--- src/rtl/proc_pkg.sv ---
// Shared constants for the processor pipeline: stage-register state encodings
// and the default datapath width.
package proc_pkg;

  localparam int XLEN = 32;

  typedef logic [1:0] pipe_state_t;

  localparam pipe_state_t PIPE_ST_EMPTY = 2'b00;
  localparam pipe_state_t PIPE_ST_BUSY  = 2'b01;
  localparam pipe_state_t PIPE_ST_FULL  = 2'b10;

endpackage

--- src/rtl/proc_pipe_ctrl.sv ---
// Handshake controller for the 2-entry skid-buffer pipeline register.
// o_valid/o_ready are flops, so no combinational path crosses the stage.
module proc_pipe_ctrl
  import proc_pkg::*;
(
  input  logic clk,
  input  logic rst,
  input  logic i_flush,
  input  logic i_valid,
  input  logic i_ready,
  output logic o_valid,
  output logic o_ready,
  output logic load_main,
  output logic sel_skid,
  output logic load_skid
);

  pipe_state_t state_q;
  pipe_state_t state_next;
  logic        valid_q;
  logic        ready_q;
  logic        up_xfer;
  logic        dn_xfer;

  assign up_xfer = i_valid && ready_q;
  assign dn_xfer = valid_q && i_ready;

  always_comb begin
    state_next = state_q;
    load_main  = 1'b0;
    sel_skid   = 1'b0;
    load_skid  = 1'b0;
    case (state_q)
      PIPE_ST_EMPTY: begin
        if (up_xfer) begin
          load_main  = 1'b1;
          state_next = PIPE_ST_BUSY;
        end
      end
      PIPE_ST_BUSY: begin
        if (up_xfer && dn_xfer) begin
          load_main = 1'b1;
        end else if (up_xfer) begin
          load_skid  = 1'b1;
          state_next = PIPE_ST_FULL;
        end else if (dn_xfer) begin
          state_next = PIPE_ST_EMPTY;
        end
      end
      PIPE_ST_FULL: begin
        if (dn_xfer) begin
          load_main  = 1'b1;
          sel_skid   = 1'b1;
          state_next = PIPE_ST_BUSY;
        end
      end
      default: state_next = PIPE_ST_EMPTY;
    endcase
    // Squash wins over any same-cycle transfer; payload registers keep their contents.
    if (i_flush) begin
      state_next = PIPE_ST_EMPTY;
      load_main  = 1'b0;
      sel_skid   = 1'b0;
      load_skid  = 1'b0;
    end
  end

  always_ff @(posedge clk) begin
    if (rst) begin
      state_q <= PIPE_ST_EMPTY;
      valid_q <= 1'b0;
      ready_q <= 1'b1;
    end else begin
      state_q <= state_next;
      valid_q <= (state_next != PIPE_ST_EMPTY);
      ready_q <= (state_next != PIPE_ST_FULL);
    end
  end

  assign o_valid = valid_q;
  assign o_ready = ready_q;

endmodule

--- src/rtl/proc_pipe_reg.sv ---
// Valid/ready pipeline-stage register with skid buffer and synchronous flush.
// Define PROC_PIPE_REG_STATS_EN to build the saturating stall-cycle counter.
module proc_pipe_reg
  import proc_pkg::*;
#(
  parameter int                    DATA_WIDTH = XLEN,
  parameter logic [DATA_WIDTH-1:0] RST_DATA   = {DATA_WIDTH{1'b0}},
  parameter int                    CNT_WIDTH  = 16
) (
  input  logic                  clk,
  input  logic                  rst,
  input  logic                  i_flush,
  input  logic                  i_valid,
  output logic                  o_ready,
  input  logic [DATA_WIDTH-1:0] i_data,
  output logic                  o_valid,
  input  logic                  i_ready,
  output logic [DATA_WIDTH-1:0] o_data,
  output logic [CNT_WIDTH-1:0]  o_stall_cnt
);

  logic                  load_main;
  logic                  sel_skid;
  logic                  load_skid;
  logic [DATA_WIDTH-1:0] main_q;
  logic [DATA_WIDTH-1:0] skid_q;
  logic [DATA_WIDTH-1:0] main_next;

  proc_pipe_ctrl u_ctrl (
    .clk       (clk),
    .rst       (rst),
    .i_flush   (i_flush),
    .i_valid   (i_valid),
    .i_ready   (i_ready),
    .o_valid   (o_valid),
    .o_ready   (o_ready),
    .load_main (load_main),
    .sel_skid  (sel_skid),
    .load_skid (load_skid)
  );

  assign main_next = sel_skid ? skid_q : i_data;

  always_ff @(posedge clk) begin
    if (rst) begin
      main_q <= RST_DATA;
      skid_q <= RST_DATA;
    end else begin
      if (load_main) main_q <= main_next;
      if (load_skid) skid_q <= i_data;
    end
  end

  assign o_data = main_q;

`ifdef PROC_PIPE_REG_STATS_EN
  logic [CNT_WIDTH-1:0] stall_cnt_q;

  always_ff @(posedge clk) begin
    if (rst) begin
      stall_cnt_q <= '0;
    end else if (o_valid && !i_ready && (stall_cnt_q != {CNT_WIDTH{1'b1}})) begin
      stall_cnt_q <= stall_cnt_q + 1'b1;
    end
  end

  assign o_stall_cnt = stall_cnt_q;
`else
  assign o_stall_cnt = '0;
`endif

endmodule

--- config.mk ---
export PLATFORM = ihp-sg13g2
export DESIGN_NAME = proc_pipe_reg
export DESIGN_NICKNAME = d
export VERILOG_FILES = /design/src/rtl/proc_pkg.sv /design/src/rtl/proc_pipe_ctrl.sv /design/src/rtl/proc_pipe_reg.sv
export SDC_FILE = /design/constraint.sdc
export NUM_CORES = 1
export LEC_CHECK = 0
export ABC_AREA = 1
export BUFFER_PORTS_ARGS = -buffer_cell sg13g2_buf_4
export CORE_ASPECT_RATIO = 1.1
export CORE_MARGIN = 20
export CORE_UTILIZATION = 50
export DETAILED_ROUTE_END_ITERATION = 8
export PLACE_DENSITY = 0.75
export SLEW_MARGIN = 30
export SYNTH_ARGS = -nofsm -noshare
export SYNTH_HDL_FRONTEND = slang
export SYNTH_SLANG_ARGS = --single-unit
--- constraint.sdc ---
create_clock -name clk -period 1.3 [get_ports clk]
set_clock_uncertainty 0.2 [all_clocks]
set_input_delay 0.26 -clock clk [delete_from_list [all_inputs] [get_ports clk]]
set_output_delay 0.26 -clock clk [all_outputs]
set_load 0.03 [all_outputs]
==> impl_metrics.env, run 1 <==
export IMPL_coreArea_um2=12770
export IMPL_max_slew_margin=0.9239
export IMPL_cp_slowest_cell="dfrbpq_2"
export IMPL_netlist_area_um2=6594
export IMPL_worstMarginPinSlew_ns=0.1908
export IMPL_cts_buffers=17
export IMPL_critPathTopFamily="simple AND/OR/NAND/NOR gates"
export IMPL_ys_warn_count=1
export IMPL_ant_nets=0
export IMPL_arrival_ns=1.25
export IMPL_setup_worst_path_start_class="flop"
export IMPL_finalWorstSetupSlack_ns=0.06612
export IMPL_ys_ff_latch=68
export IMPL_clock_root_buffer="buf_4"
export IMPL_synth_cell_type_count=12
export IMPL_grt_start_max_net_pins=17
export IMPL_crit_fanout=4
export IMPL_p_leak_nw=272.4
export IMPL_rows=31
export IMPL_drive_gt1_frac=0.2082
export IMPL_critPathLaunch="u_ctrl.state_q[1]"
export IMPL_synthMuxAreaShare=0
export IMPL_powerDensity_nw_per_um2=532.4
export IMPL_numPlacedInstances=667
export IMPL_cts_tree="built"
export IMPL_setup_tns_final_ns=0
export IMPL_cts_max_path_buffers=2
export IMPL_ys_seq_area_frac=0.5052
export IMPL_grt_ovfl_total=0
export IMPL_synth_comb_area_leader="simple AND/OR/NAND/NOR gates"
export IMPL_globalplace_congestion=0.5124
export IMPL_finalHoldViolCount=0
export IMPL_dieArea_um2=23980
export IMPL_drt_initial_drc_count=136
export IMPL_end_kind="flop"
export IMPL_worst_path_largest_cell_delay_ns=0.19
export IMPL_violations="fanout limit"
export IMPL_synth_compound_area_share=0
export IMPL_crit_buf_inv=3
export IMPL_antenna_found_initial=0
export IMPL_synth_simple_area_share=0.4015
export IMPL_dpl_hpwl_mm=11.00
export IMPL_path_clk_slew_ns=0.03
export IMPL_h_tree_depth=4
export IMPL_synthCells=499
export IMPL_synth_top_area_cell="dfrbpq_1"
export IMPL_final_area_um2=9674
export IMPL_antenna_cells=0
export IMPL_synth_top_cell_area_share=0.5052
export IMPL_whs_ns=0.1083
export IMPL_final_nets=757
export IMPL_grtUsageTotal=0.08495
export IMPL_drt_first_pass_iters=4
export IMPL_die_h_um=160.4
export IMPL_fin_crit_ns=1.234
export IMPL_vias_per_cell=4.912
export IMPL_grt_pass1_wl_mm=23.10
export IMPL_post_route_period_util=0.9491
export IMPL_post_place_ws_ns=-0.1580
export IMPL_via_count=3586
export IMPL_synth_area_leaders="dfrbpq_1 (51%), nor2_1 (14%), nand2_1 (12%), nand3_1 (8.9%), nor3_1 (4.4%)"
export IMPL_tap_cells=0
export IMPL_synth_xor_area_frac=0
export IMPL_synthToLayoutAreaGrowth_pct=46.73
export IMPL_critPathKind="reg2reg"
export IMPL_drv_fanout=1
export IMPL_utilization=0.7577
export IMPL_setup_viol=0
export IMPL_die_w_um=149.5
export IMPL_cts_sinks=68
export IMPL_power_mw=5.151
export IMPL_drc=0
export IMPL_numPortBuffers=70
export IMPL_start_util=0.5164
export IMPL_worstHoldStart="i_valid"
export IMPL_outcome="complete, but fails checks"
export IMPL_min_path_type="in2reg"
export IMPL_wl_mm=14.48
export IMPL_routedWlPerCell_um=19.83
export IMPL_maxCapViolCount=0
export IMPL_finalMaxSlewViolations=0
export IMPL_critPathRequiredTime_ns=1.32
export IMPL_r2r_start="u_ctrl.state_q[1]"
export IMPL_postPlaceCellArea_um2=8546
export IMPL_syn_area_per_cell_um2=13.21
export IMPL_r2r_setup_slack_ns=0.07
export IMPL_clkLatencyLatePin_ns=0.33
export IMPL_vdd_drop_max_uv=9724
export IMPL_fin_cells=730
export IMPL_max_clock_freq_mhz=810.4
export IMPL_path_cells="inv_2 > nor3_2 > nand2_2 > buf_1 > and2_2 > buf_1 > nor2_1 > nor2_1"
export IMPL_num_io_pins=87
export IMPL_grt_pass1_vias=3734
repair_timing:
item,in CTS,in global routing
hold endpoints to repair,47,0
setup endpoints to repair,3,55
hold buffers,33,0
setup buffers,0,1
gates resized for setup,1,35
pin swaps,0,3
layer usage:
layer   wire, um  GRT usage  part of all wire
Metal3      6105     0.1285              0.42
Metal4       425   0.002844             0.029
Metal2      7945     0.2181              0.55
Metal5         0          0                 0
final cells by class:
cell class                      count  area (um2)
Clock buffer                       17       391.9
Sequential cell                    68        3333
Tie cell                           84       609.6
Fill cell                         561        3094
Timing Repair Buffer              169        2342
Inverter                           41       225.0
Multi-Input combinational cell    339        2707
Clock inverter                     12       65.32
sequential cells by signal, indices dropped and copies added (netlist names):
| name | cells |
|---|---|
| o_data | 32 |
| skid_q | 32 |
| u_ctrl.o_ready | 1 |
| u_ctrl.o_valid | 1 |
| u_ctrl.state_q | 2 |
cell usage in the layout, fill, tap and decap left out, types with 16 or more instances in the layout:
| master | count |
|---|---|
| buf_1 | 21 |
| buf_2 | 20 |
| buf_4 | 86 |
| buf_8 | 26 |
| dfrbpq_1 | 67 |
| dlygate4sd3_1 | 33 |
| inv_1 | 52 |
| nand2_1 | 103 |
| nand3_1 | 65 |
| nor2_1 | 121 |
| nor3_1 | 32 |
| tiehi | 68 |
| tielo | 16 |
synth_stat cells (all sizes together):
cell type  count
and2           1
buf           49
dfrbpq        68
inv           41
nand2        110
nand3         65
nor2         130
nor3          33
tiehi          1
tielo          1
logic make-up after synthesis:
logic type	Yosys count
flops	68
simple gates	339
buf+inv	90
other cells	2
tightest hold or removal path, stage by stage:
cell and delay (ns):
buf_4 0.06, nand2_2 0.04, nor2_2 0.05, nand2_2 0.05, nand2_1 0.05, nand2_1 0.06, inv_1 0.04
worst paths after layout:
check	endpoint	cells past startpoint
max reg2reg	o_data[15]	8
min	u_ctrl.state_q[1]	7
min reg2reg	skid_q[11]	2
max	o_data[15]	8
power breakdown:
| part | switching, mW | total [mW] | internal [mW] |
|---|---|---|---|
| Clock | 0.605 | 1.56 | 0.954 |
| Combinational | 0.325 | 0.612 | 0.286 |
| Sequential | 0.0334 | 2.98 | 2.95 |
(Power assumes the default switching activity.)
==> run 2, diff against run 1 <==
CORE_ASPECT_RATIO = 0.9   (was 1.1)
==> impl_metrics.env, run 2 (synthesized netlist as in run 1, its figures left out) <==
export IMPL_clkLatencyLatePin_ns=0.34
export IMPL_numPortBuffers=70
export IMPL_utilization=0.7592
export IMPL_critPathKind="in2reg"
export IMPL_max_slew_margin=0.9223
export IMPL_antenna_found_initial=0
export IMPL_violations="fanout limit"
export IMPL_grt_ovfl_total=0
export IMPL_powerDensity_nw_per_um2=534.1
export IMPL_start_util=0.5171
export IMPL_crit_fanout=8
export IMPL_finalWorstSetupSlack_ns=0.07527
export IMPL_max_clock_freq_mhz=816.5
export IMPL_drc=0
export IMPL_critPathRequiredTime_ns=1.31
export IMPL_num_io_pins=87
export IMPL_post_route_period_util=0.9421
export IMPL_worst_path_largest_cell_delay_ns=0.37
export IMPL_critPathTopFamily="buffers and inverters"
export IMPL_final_common_cell="nor2_1"
export IMPL_path_clk_slew_ns=0.03
export IMPL_drive_gt1_frac=0.1896
export IMPL_cts_buffers=17
export IMPL_rsz0062_at_grt="no"
export IMPL_drt_first_pass_iters=4
export IMPL_grt_pass1_wl_mm=22.98
export IMPL_die_w_um=161.0
export IMPL_rr_worst_depth=8
export IMPL_min_path_type="in2reg"
export IMPL_wl_metal3_mm=6.084
export IMPL_globalplace_congestion=0.5094
export IMPL_top_layer="Metal5"
export IMPL_cts_max_path_buffers=2
export IMPL_rows=28
export IMPL_fin_crit_ns=1.225
export IMPL_final_nets=755
export IMPL_drv_fanout=1
export IMPL_grt_pass1_vias=3722
export IMPL_cts_setup_buffers=0
export IMPL_worstMarginPinSlew_ns=0.1949
export IMPL_cp_num_cells=7
export IMPL_cts_tree="built"
export IMPL_drt_initial_drc_count=277
export IMPL_finalHoldViolCount=0
export IMPL_wl_mm=14.37
export IMPL_dpl_hpwl_mm=10.88
export IMPL_die_h_um=148.9
export IMPL_maxCapViolCount=0
export IMPL_antenna_cells=0
export IMPL_finalMaxSlewViolations=0
export IMPL_metal2_length_mm=7.854
export IMPL_vias_per_cell=4.919
export IMPL_grtUsageTotal=0.08380
export IMPL_end_kind="flop"
export IMPL_numPlacedInstances=666
export IMPL_vdd_drop_max_uv=8256
export IMPL_grt_start_max_net_pins=17
export IMPL_via_count=3581
export IMPL_clock_root_buffer="buf_4"
export IMPL_setup_worst_path_start_class="input pin"
export IMPL_p_leak_nw=271.5
export IMPL_post_place_ws_ns=-0.1616
export IMPL_routedWlPerCell_um=19.74
export IMPL_cp_slowest_cell="dlygate4sd3_1"
export IMPL_coreArea_um2=12750
export IMPL_h_tree_depth=4
export IMPL_outcome="complete, but fails checks"
export IMPL_cts_sinks=68
export IMPL_synthToLayoutAreaGrowth_pct=46.84
export IMPL_setup_viol=0
export IMPL_final_cell_mix="nor2_1 (129), nand2_1 (105), buf_4 (84), dfrbpq_1 (68), tiehi (68)"
export IMPL_crit_buf_inv=5
export IMPL_route_metal4_wl_um=402
export IMPL_dieArea_um2=23990
export IMPL_fin_cells=728
export IMPL_ant_nets=0
export IMPL_hold_path_depth=8
export IMPL_arrival_ns=1.23
export IMPL_tap_cells=0
export IMPL_path_cells="dlygate4sd3_1 > buf_4 > inv_1 > buf_8 > buf_1 > nand2_1 > nor2_1"
## run 2: changes by cell type in the layout (fill, tap and decap cells not counted), sizes merged
cell	change
buf	-2
## run 2: through the flow
stage | setup TNS [ns] | hold slack (ns) | instance area [um2] | total power [mW]
2_1_floorplan | 0 | 0.08521 | 7189 | 3.298
3_3_place_gp | -2.439 | 0.09341 | 8589 | 3.528
3_5_place_dp | -4.485 | 0.09764 | 8589 | 3.539
4_1_cts | 0 | 0.08169 | 9596 | 5.187
5_1_grt | 0 | 0.09977 | 9682 | 5.347
6_report | 0 | 0.09526 | 9682 | 5.171
## run 2: layout make-up
type                            instances  area [um2]
Sequential cell                        68        3331
Fill cell                             551        3070
Multi-Input combinational cell        339        2684
Timing Repair Buffer                  167        2377
Tie cell                               84       609.6
Clock buffer                           17       391.9
Inverter                               41       223.2
Clock inverter                         12       65.32
## run 2: per-layer routing
layer / track usage / up-vias
Metal5: 0 / -
Metal1: - / 1944
Metal3: 0.1306 / 79
Metal4: 0 / 2
Metal2: 0.2156 / 1556
## run 2: final timing paths
check | from | to | slack (ns)
min reg2reg | skid_q[0] | skid_q[0] | 0.11
max | rst | o_data[18] | 0.08
max reg2reg | u_ctrl.state_q[1] | o_data[30] | 0.09
min | i_flush | u_ctrl.state_q[0] | 0.1
## run 2: timing repair
item | 4_1_cts | 5_1_grt
hold endpoints to repair | 60 | 0
hold buffers | 33 | 0
gates cloned | 0 | 0
setup endpoints to repair | 13 | 58
resized for setup | 3 | 17
## run 2: worst reg2reg max path, stage by stage, from the launching register on
cell	delay [ns]
dfrbpq_1	0.19
inv_1	0.05
nor3_2	0.10
buf_2	0.19
buf_8	0.12
nand3_1	0.09
nand2_1	0.06
nor2_1	0.04
nor2_1	0.06
## run 2: power breakdown
part / switching, mW / internal (mW)
clock network: 0.625 / 0.955
logic: 0.322 / 0.290
registers: 0.0334 / 2.95
total: 0.981 / 4.19
